==> config.mk <==
export PLATFORM = asap7
export DESIGN_NAME = add4_accum_ctrl
export DESIGN_NICKNAME = d
export VERILOG_FILES = /design/src/rtl/add4_accum_ctrl.sv
export SDC_FILE = /design/constraint.sdc
export NUM_CORES = 1
export LEC_CHECK = 0
export BUFFER_PORTS_ARGS = -buffer_cell BUFx3_ASAP7_75t_R
export CAP_MARGIN = 20
export CORE_UTILIZATION = 44
export CORNER = TC
export CTS_BUF_LIST = BUFx4_ASAP7_75t_R BUFx8_ASAP7_75t_R BUFx16f_ASAP7_75t_R
export DETAILED_ROUTE_END_ITERATION = 12
export PLACE_DENSITY_LB_ADDON = 0.2
export SLEW_MARGIN = 15
export SYNTH_ARGS = -nofsm -noshare
export SYNTH_HDL_FRONTEND = slang
export SYNTH_SLANG_ARGS = --single-unit
==> constraint.sdc <==
# times in ps, capacitances in fF
create_clock -name clk -period 170 [get_ports clk]
set_input_delay 34 -clock clk [delete_from_list [all_inputs] [get_ports clk]]
set_output_delay 34 -clock clk [all_outputs]
set_load 2 [all_outputs]
==> src/rtl/add4_accum_ctrl.sv <==
// Batch accumulator that drives an external combinational ripple-carry adder,
// sums COUNT operands and reports the wrapped sum plus the number of carry-outs.
module add4_accum_ctrl #(
  parameter int WIDTH = 4,
  parameter int COUNT = 4,
  parameter int CW    = $clog2(COUNT + 1)
) (
  input  logic             clk,
  input  logic             rst,
  input  logic             in_valid,
  output logic             in_ready,
  input  logic [WIDTH-1:0] in_data,
  output logic [WIDTH-1:0] add_a,
  output logic [WIDTH-1:0] add_b,
  output logic             add_cin,
  input  logic [WIDTH-1:0] add_sum,
  input  logic             add_cout,
  output logic             out_valid,
  input  logic             out_ready,
  output logic [WIDTH-1:0] out_sum,
  output logic [CW-1:0]    out_carry_cnt,
  output logic             busy
);

  // Handshakes: a transfer happens on a rising edge where valid and ready are both
  // high; valid never waits on ready, and a raised out_valid holds until taken.
  typedef enum logic [1:0] {
    IDLE  = 2'd0,
    ACCUM = 2'd1,
    DONE  = 2'd2
  } state_t;

  state_t           state, state_next;
  logic [WIDTH-1:0] acc;
  logic [CW-1:0]    op_cnt;
  logic [CW-1:0]    carry_cnt;
  logic             accept;
  logic             last_op;

  assign add_a   = acc;
  assign add_b   = in_data;
  assign add_cin = 1'b0;

  assign accept  = in_valid & in_ready;
  // op_cnt is still zero in IDLE, so this also covers COUNT==1 going straight to DONE.
  assign last_op = (op_cnt == CW'(COUNT - 1));

  assign out_sum       = acc;
  assign out_carry_cnt = carry_cnt;

  always_comb begin
    state_next = state;
    in_ready   = 1'b0;
    out_valid  = 1'b0;
    busy       = 1'b0;
    case (state)
      IDLE: begin
        in_ready = 1'b1;
        if (accept) state_next = last_op ? DONE : ACCUM;
      end
      ACCUM: begin
        in_ready = 1'b1;
        busy     = 1'b1;
        if (accept && last_op) state_next = DONE;
      end
      DONE: begin
        out_valid = 1'b1;
        if (out_ready) state_next = IDLE;
      end
      default: state_next = IDLE;
    endcase
  end

  always_ff @(posedge clk) begin
    if (rst) begin
      state     <= IDLE;
      acc       <= '0;
      op_cnt    <= '0;
      carry_cnt <= '0;
    end else begin
      state <= state_next;
      if (accept) begin
        acc       <= add_sum;
        carry_cnt <= carry_cnt + CW'(add_cout);
        op_cnt    <= op_cnt + CW'(1);
      end else if (state == DONE && out_ready) begin
        acc       <= '0;
        op_cnt    <= '0;
        carry_cnt <= '0;
      end
    end
  end

endmodule

# Word-level counts from Yosys, hierarchy flattened
# Cells that the tools add are included.
# word_totals
ff_bits	12
latchBits	0
ramBits	0
mem_bits_ro	0
in_bits	13
output_inout_bits	19
word_cells	32
n_memories	0
# classes
add_sub_neg	2
mul	0
div_mod_pow	0
magnitude_cmp	0
eq_ne	6
shift	0
muxes	13
n_bitwise	1
reduce_logical	6
# ops
cell	n
$mux 3	3
$mux 2	4
$mux 4	2
$ne 2x2->1 const B	3
$pmux 2 s3	1
$add 3x1->3	1
$add 3x1->3 const B	1
$eq 3x2->1 const B	1
$mux 1	3
$reduce_and 3->1	1
$eq 2x1->1 const B	1
$eq 2x2->1 const B	1
$logic_and 1x1->1	2
$logic_not 2->1	1
$reduce_bool 2->1	1
$reduce_or 2->1	1
$and 1x1->1	1

# Logic depth before layout (Yosys ltp)
# Gate-level depths: netlist of run 1.
# logic_depth
ltp_word	7
mapped_depth	4
mapped_depth_nobuf	3

# Worst setup path before layout of run 1
# OpenSTA, ideal clock, no wires.
# synth_timing
path_kind	register to register
start	register state[1]
end	register acc[0] (netlist: add_a[0])
setup_ps	17.9
arrival_ps	172.0
t_required_ps	152.1
path_slack_ps	-19.9
stages_incl_launch_ff	5
path_buffers	2
synth_period_minus_slack_ps	189.9
cell_sequence	DFFHQNx1 -> BUFx6f -> BUFx3 -> OA31x2 -> OA21x2
# synth_between
elab_chain_cells	5
word_cells_on_any_way	9
classes_between	2 x eq/ne; 2 x mux; 1 x bitwise; 4 x reduce/logical
# synth_rtl
item	line_no	source
start, declared	33	state_t state, state_next;
start signal, assigned	81	state <= state_next;
$eq 2x1->1 or $logic_not 2->1 (tied branches)	56	case (state)
$reduce_or 2->1 (no line)	-	
$mux 1	56	
$and 1x1->1	44	assign accept = in_valid & in_ready;
$mux 4 or $reduce_bool 2->1 (tied branches)	-	
end signal, assigned	83	acc <= add_sum;
end, declared	34	logic [WIDTH-1:0] acc;
# Several ways; a longest one is shown, not always the timed one.
# A chain may end at the register's enable or synchronous reset.

# Final worst setup path of run 1
# layout_timing
start	register state[1]
end	output out_valid
# layout_between
elab_chain_cells	2
# layout_rtl
item	line_no	source
$eq 2x2->1	56	
$mux 1	56	
end, declared	18	output logic out_valid,
# Every way passes these cells.

==> run_results.csv, run 1 <==
group,metric,value,unit
cells_and_area,final_nets,139,
grt,track_usage,5.890,%
status,violations,"negative setup slack",
timing,fin_skew,1.945,ps
timing,fmax,4834,MHz
drt,drt-pass1-iter-count,2,
timing,hold_viol,0,
cts,clkLatencyLatePin,49,ps
placement,hpwl,159.7,um
worst_hold_path,worstHoldPathType,"in2reg",
placement,placed_cell_area,13.68,um2
timing,finalSetupViolCount,25,
worst_setup_path,arrival,173,ps
logic_synthesis,synthCells,85,
logic_synthesis,synth_area,10.69,um2
floorplan,die_h,6.928,um
cells_and_area,postLayoutCellArea,15.83,um2
floorplan,core_area,22.31,um2
timing,hold_slack,12.93,ps
power,p_leak,16.80,nW
drt,drc,0,
timing,max-slew-margin-rel,86.96,%
cells_and_area,drive_gt1_share,60.00,%
cells_and_area,fin_cells,159,
logic_synthesis,syn_nets,98,
flow_run,maxCapViolations,0,
worst_setup_path,worstSetupStartpointType,"flop",
logic_synthesis,yosysSeqAreaShare,32.74,%
cells_and_area,diodes,0,
cells_and_area,syn_to_final_growth,48.16,%
timing,setup_ws,-36.85,ps
logic_synthesis,synth-seq-cells,12,
worst_setup_path,crit_type,"reg2out",
drt,postRouteWirelength,221,um
worst_setup_path,r2r_setup_slack,-29,ps
floorplan,num_rows,17,
grt,grt_pass1_vias,872,
timing,tightest_slew,41.72,ps
floorplan,dieWidth,6.928,um
cts,numCtsBuffers,3,
logic_synthesis,yosys_warnings,1,
grt,grt_pass1_wl,373,um
cts,cts_tree,"done",
drt,wire_per_inst,1.390,um
power,p_per_area,14160,nW/um2
status,status,"complete, but fails checks",
timing,drv_slew,0,
placement,numPortBuffers,22,
cts,htree_levels,1,
cts,path_clk_slew,18,ps
drt,drtIter0Drc,10,
worst_setup_path,crit_required,136,ps
logic_synthesis,synthDistinctLibCells,24,
cells_and_area,mostFrequentLayoutCells,"43 x BUFx3, 12 x DFFHQNx1, 9 x INVx1",
floorplan,die_area,48.00,um2
cts,cts.sinks,12,
cells_and_area,fill_cells,112,
grt,gr-total-overflow,0,
drt,vias,904,
drt,vias_per_cell,5.686,
logic_synthesis,syn_avg_cell_area,0.1257,um2
cts,cts_root_buffer,"BUFx4",
cells_and_area,mostFrequentLayoutCell,"BUFx3",
power,total_power,0.0002242,W
grt,grt_max_degree,9,
placement,gp_congestion,0.4760,
placement,placedCellCount,140,
drt,ant_nets,0,
floorplan,start_util,47.91,%
timing,final.setup.tns,-428.0,ps
worst_setup_path,end_kind,"primary output",
timing,rsz0062_at_grt,"yes",
cts,cts_buffer_depth,2,
floorplan,io_pins,32,
timing,min_period,206.9,ps
timing,fin_crit_sh,121.7,%
worst_setup_path,cp_max_fo,4,
power,ir_worst_vdd,5424,uV
[worst max-delay path, cell delays in order (launching register included)]
cell and delay [ps]:
DFFHQNx1 57, BUFx6f 25, INVx3 8, AND2x4 18, BUFx6f 15
[cells in the mapped netlist (all sizes together)]
cell type,count,area [um2]
NAND2,2,0.2333
DFFHQN,12,3.499
BUF,13,1.035
NOR2,4,0.3499
OA31,5,1.094
OA21,5,0.5103
OAI21,1,0.1166
TIELO,1,0.04374
AND4,3,0.3062
INV,13,0.5686
OA211,2,0.2333
AOI211,1,0.1750
AO31,2,0.4666
OR4,1,0.1021
OR3,2,0.1750
AND3,5,0.4374
AO32,1,0.1166
AOI21,5,0.5832
AND2,3,0.2624
AO21,3,0.2624
AND5,1,0.1166
[kinds of logic after synthesis]
| family | share of synthesized area [%] |
|---|---|
| other | 0.4093 |
| and+or+nand+nor | 18.55 |
| DFF | 32.74 |
| buffers and inverters | 15.01 |
| AOI/OAI and AO/OA | 33.29 |
[flip-flops by register name, indices dropped and copies added (netlist names)]
| register | cells |
|---|---|
| add_a | 4 |
| op_cnt | 3 |
| out_carry_cnt | 3 |
| state | 2 |
[power breakdown]
group,switching [W],internal [W],total (W)
registers,0.00000318,0.0000886,0.0000918
logic,0.0000227,0.0000292,0.0000519
clock network,0.0000292,0.0000513,0.0000805
total,0.0000550,0.000169,0.000224
[what timing repair did]
item	4_1_cts	5_1_grt
pin swaps	2	3
cloned	0	0
gates resized for setup	7	5
hold buffers	0	0
setup buffers	14	2
endpoints found under the setup margin	21	26
[final timing paths]
path,from,to,cells after the start
min,rst,state[1]$_SDFFE_PP0P_,3
max reg2reg,state[1]$_SDFFE_PP0P_,out_carry_cnt[2]$_SDFFE_PP0P_,5
max,state[1]$_SDFFE_PP0P_,out_valid,4
min reg2reg,op_cnt[1]$_SDFFE_PP0P_,op_cnt[1]$_SDFFE_PP0P_,2
[routing by layer]
metal / vias up / global-route usage, % / routed length [um]
M7: - / 0 / 0
M1: 361 / - / -
M5: 0 / 2.802 / 12
M3: 55 / 10.86 / 98
M6: 0 / 0 / 0
M4: 27 / 2.487 / 21
M2: 461 / 12.77 / 88
[final cells by class]
class	instances	area [um2]	area share [%]
Inverter	13	0.6415	4.052
Sequential cell	12	3.499	22.10
Clock buffer	4	0.4811	3.039
Tie cell	1	0.04374	0.2762
Timing Repair Buffer	49	4.578	28.91
Tap cell	34	0.9914	6.262
Multi-Input combinational cell	46	5.599	35.36
[per-stage QoR]
step	util, %	setup slack (ps)
2_1_floorplan	-	-14.79
3_3_place_gp	61.31	-8.363
3_5_place_dp	61.31	-9.498
4_1_cts	69.28	-38.73
5_1_grt	70.98	-41.69
6_report	70.98	-36.85
No activity file was read; power rests on OpenSTA's default activity.
==> inputs of run 2 (changes only) <==
- SETUP_SLACK_MARGIN: unset -> 20.0
==> run_results.csv, run 2 (synthesis gave the netlist of run 1 again) <==
group,metric,value,unit
cts,numCtsBuffers,3,
grt,grt_pass1_vias,908,
power,p_per_area,13730,nW/um2
worst_setup_path,critPathTopFamily,"flip-flops",
cells_and_area,final_nets,145,
cells_and_area,diodes,0,
drt,postRouteWirelength,273,um
timing,max-slew-margin-rel,86.74,%
cts,cts_buffer_depth,2,
grt,grt_pass1_wl,408,um
floorplan,num_rows,17,
cells_and_area,mostFrequentLayoutCells,"42 x BUFx3, 12 x DFFHQNx1, 12 x BUFx6f",
drt,ant_nets,0,
grt,track_usage,6.771,%
drt,vias,985,
worst_setup_path,critical_path_buf_inv_count,3,
timing,fmax,4632,MHz
timing,hold_slack,12.64,ps
worst_setup_path,crit_required,136,ps
drt,vias_per_cell,5.970,
cts,path_clk_slew,17,ps
cells_and_area,fill_cells,98,
floorplan,core_area,22.31,um2
placement,numPortBuffers,22,
timing,fin_crit_sh,127.0,%
flow_run,maxCapViolations,0,
power,ir_worst_vdd,6143,uV
timing,setup_ws,-45.87,ps
cts,cts.sinks,12,
timing,final.setup.tns,-531.7,ps
worst_setup_path,worstSetupStartpointType,"flop",
timing,hold_viol,0,
grt,grt_max_degree,12,
worst_setup_path,critPathSlowestCell,"DFFHQNx1",
drt,wl_m2,102,um
grt,gr-total-overflow,0,
cts,clkLatencyLatePin,49,ps
worst_hold_path,worstHoldPathType,"in2reg",
floorplan,start_util,47.91,%
floorplan,io_pins,32,
floorplan,dieWidth,6.928,um
placement,gp_congestion,0.4637,
timing,tightest_slew,42.44,ps
cts,cts_tree,"done",
cells_and_area,drive_gt1_share,61.83,%
worst_setup_path,end_kind,"primary output",
worst_setup_path,crit_path_cell_trace,"BUFx3 -> INVx2 -> AND2x4 -> BUFx6f",
placement,hpwl,153.1,um
status,status,"complete, but fails checks",
cts,htree_levels,1,
worst_setup_path,arrival,182,ps
floorplan,die_area,48.00,um2
power,p_leak,19.50,nW
timing,min_period,215.9,ps
drt,wire_per_inst,1.655,um
floorplan,die_h,6.928,um
timing,finalSetupViolCount,26,
drt,dr_wl_m3,132,um
drt,m4_length,23,um
status,violations,"negative setup slack",
drt,drc,0,
cells_and_area,mostFrequentLayoutCell,"BUFx3",
cells_and_area,syn_to_final_growth,59.07,%
cts,cts_root_buffer,"BUFx4",
worst_setup_path,cp_max_fo,3,
power,total_power,0.0002333,W
worst_setup_path,max_stage_delay,62,ps
worst_setup_path,crit_type,"reg2out",
drt,drtIter0Drc,22,
timing,rsz0062_at_grt,"yes",
timing,fin_skew,1.835,ps
cells_and_area,largest_reg_flops,4,
timing,drv_slew,0,
drt,drt-pass1-iter-count,2,
run 2: changes by cell type in the layout (fill, tap and decap cells not counted), sizes merged:
cell	delta
BUF	+6
run 2: cell type report:
type | count | area [um2] | area share, %
tie | 1 | 0.04374 | 0.2573
inverter | 13 | 0.6415 | 3.774
sequential | 12 | 3.499 | 20.58
timing repair buffer | 55 | 5.686 | 33.45
clock buffer | 4 | 0.4811 | 2.830
multi-input combinational | 46 | 5.657 | 33.28
tap | 34 | 0.9914 | 5.832
run 2: through the flow:
stage               instance area (um2)  std cells  util, %  setup slack, ps
floorplan                         10.75         85        -           -14.79
global placement                  13.53        137    60.65           -6.310
detailed placement                13.53        137    60.65           -8.169
CTS                               15.76        155    70.65           -46.07
global route                      17.00        165    76.21           -51.29
finish                            17.00        165    76.21           -45.87
run 2: path summary, 6_finish.rpt:
| kind | cells past startpoint | from | slack (ps) | endpoint |
|---|---|---|---|---|
| worst max register to register | 6 | state[1]$_SDFFE_PP0P_ | -38 | out_carry_cnt[2]$_SDFFE_PP0P_ |
| worst max-delay path | 4 | state[1]$_SDFFE_PP0P_ | -46 | out_valid |
| worst min register to register | 2 | op_cnt[2]$_SDFFE_PP0P_ | 73 | state[1]$_SDFFE_PP0P_ |
| worst min-delay path | 3 | rst | 13 | state[1]$_SDFFE_PP0P_ |
run 2: power breakdown:
group | total [W] | switching (W) | internal (W)
registers | 0.0000917 | 0.00000302 | 0.0000886
logic | 0.0000602 | 0.0000254 | 0.0000348
clock network | 0.0000814 | 0.0000301 | 0.0000513
run 2: worst register-to-register path: cells and delay by family, from the launching register on:
| kind | cells | stage delay [ps] |
|---|---|---|
| buf+inv | 3 | 59 |
| flops | 1 | 63 |
| simple gates | 2 | 50 |
| compound gates | 1 | 34 |
run 2: metal layers:
layer  track usage [%]  share of wire, %  up-vias
M6                   0                 0        0
M4               2.830               8.4       33
M1                   -                 -      373
M5               3.590               5.1        0
M7                   0                 0        -
M3               12.55                48       62
M2               14.31                37      517
run 2: what timing repair did:
item | CTS | global route
hold buffers | 0 | 0
setup buffers | 14 | 10
setup endpoints to repair | 26 | 26
pin swaps | 5 | 5
gates cloned | 0 | 0
resized for setup | 15 | 9
==> inputs of run 3 (changes only) <==
- CORE_ASPECT_RATIO: unset -> 1.1
==> run_results.csv, run 3 (synthesis gave the netlist of run 1 again) <==
group,metric,value,unit
grt,track_usage,6.003,%
power,p_leak,17.21,nW
drt,ant_nets,0,
cts,cts.sinks,12,
cells_and_area,final_nets,139,
drt,drt-pass1-iter-count,2,
timing,drv_slew,0,
floorplan,dieWidth,6.699,um
drt,drtIter0Drc,13,
flow_run,maxCapViolations,0,
worst_setup_path,crit_required,136,ps
floorplan,die_area,48.03,um2
cells_and_area,seqCellArea,3.499,um2
drt,vias,902,
cells_and_area,fill_cells,121,
cts,holdBufCountCts,0,
timing,rsz0062_at_grt,"yes",
timing,setup_ws,-38.92,ps
floorplan,die_h,7.169,um
placement,gp_congestion,0.4701,
timing,hold_slack,13.06,ps
drt,postRouteWirelength,231,um
drt,vias_per_cell,5.602,
cts,cts_tree,"done",
drt,wire_per_inst,1.435,um
timing,min_period,208.9,ps
cells_and_area,mostFrequentLayoutCell,"BUFx3",
status,status,"complete, but fails checks",
timing,fin_crit_sh,122.9,%
grt,gr-total-overflow,0,
placement,hpwl,159.7,um
cts,htree_levels,1,
placement,dp_slack,-12.84,ps
worst_setup_path,end_kind,"primary output",
drt,m4_length,18,um
floorplan,num_rows,18,
power,total_power,0.0002250,W
cells_and_area,mostFrequentLayoutCells,"42 x BUFx3, 12 x DFFHQNx1, 9 x INVx1",
grt,grt_max_degree,11,
drt,dr_wl_m3,112,um
placement,numPortBuffers,22,
cts,cts_buffer_depth,2,
worst_setup_path,cp_max_fo,5,
power,ir_worst_vdd,5759,uV
worst_setup_path,worstSetupStartpointType,"flop",
timing,finalSetupViolCount,25,
cells_and_area,syn_to_final_growth,50.21,%
timing,fin_skew,1.639,ps
cells_and_area,multi_input_area,5.657,um2
worst_hold_path,worstHoldPathType,"in2reg",
timing,tightest_slew,39.79,ps
grt,grt_pass1_wl,356,um
grt,grt_pass1_vias,860,
placement,placedCellCount,138,
cells_and_area,drive_gt1_share,60.00,%
cells_and_area,fin_cells,161,
worst_setup_path,crit_type,"reg2out",
drt,drc,0,
cts,cts_root_buffer,"BUFx4",
cts,numCtsBuffers,3,
timing,hold_viol,0,
drt,wl_m2,82,um
floorplan,start_util,47.35,%
cells_and_area,largest_reg_flops,4,
cts,clkLatencyLatePin,49,ps
power,p_per_area,14020,nW/um2
floorplan,core_area,22.57,um2
cts,path_clk_slew,17,ps
timing,max-slew-margin-rel,87.57,%
floorplan,io_pins,32,
worst_setup_path,arrival,175,ps
status,violations,"negative setup slack",
timing,fmax,4787,MHz
cells_and_area,diodes,0,
==> run 3: cell count changes in the layout (fill, tap and decap cells not counted), sizes merged <==
cell  before  now
BUF       59   53
==> run 3: stage by stage <==
stage	utilization [%]	instance area, um2	setup TNS, ps
finish	71.12	16.05	-339.6
global route	71.12	16.05	-465.9
CTS	67.70	15.28	-339.2
detailed placement	59.56	13.44	-64.23
global placement	59.56	13.44	-51.68
floorplan	-	10.75	-115.6
==> run 3: where the power goes <==
group	switching, W	internal (W)	total [W]
Combinational	0.0000230	0.0000298	0.0000528
Sequential	0.00000300	0.0000887	0.0000917
Clock	0.0000293	0.0000513	0.0000806
Total	0.0000553	0.000170	0.000225
==> run 3: worst max-delay path, stage by stage, from the launching register on <==
cell and delay, ps:
DFFHQNx1 57, BUFx6f 26, INVx4 8, AND2x4 18, BUFx6f 15
==> run 3: layer usage <==
metal  global-route usage [%]  up-vias  part of all wire, %
M3                      11.54       41                   48
M7                          0        -                    0
M5                      3.617        0                  7.8
M4                      2.277       29                  7.8
M2                      12.10      471                   35
M1                          -      361                    -
M6                          0        0                    0
==> run 3: path summary, 6_finish.rpt <==
| kind | from | end | slack (ps) | cells after the start |
|---|---|---|---|---|
| worst max-delay path | state[1]$_SDFFE_PP0P_ | out_valid | -39 | 4 |
| worst max register to register | state[1]$_SDFFE_PP0P_ | out_carry_cnt[2]$_SDFFE_PP0P_ | -28 | 5 |
| worst min register to register | op_cnt[1]$_SDFFE_PP0P_ | op_cnt[1]$_SDFFE_PP0P_ | 68 | 2 |
| worst min-delay path | rst | state[1]$_SDFFE_PP0P_ | 13 | 3 |
==> run 3: final cells by class <==
cell class | count | share of cell area [%]
tie | 1 | 0.2725
multi-input combinational | 46 | 35.24
tap | 36 | 6.540
timing repair buffer | 49 | 29.06
inverter | 13 | 4.087
clock buffer | 4 | 2.997
sequential | 12 | 21.80
==> run 3: repair_timing <==
action / CTS / global route
setup endpoints to repair: 26 / 26
pin swaps: 0 / 2
setup buffers: 12 / 5
gates cloned: 1 / 1
resized for setup: 10 / 7
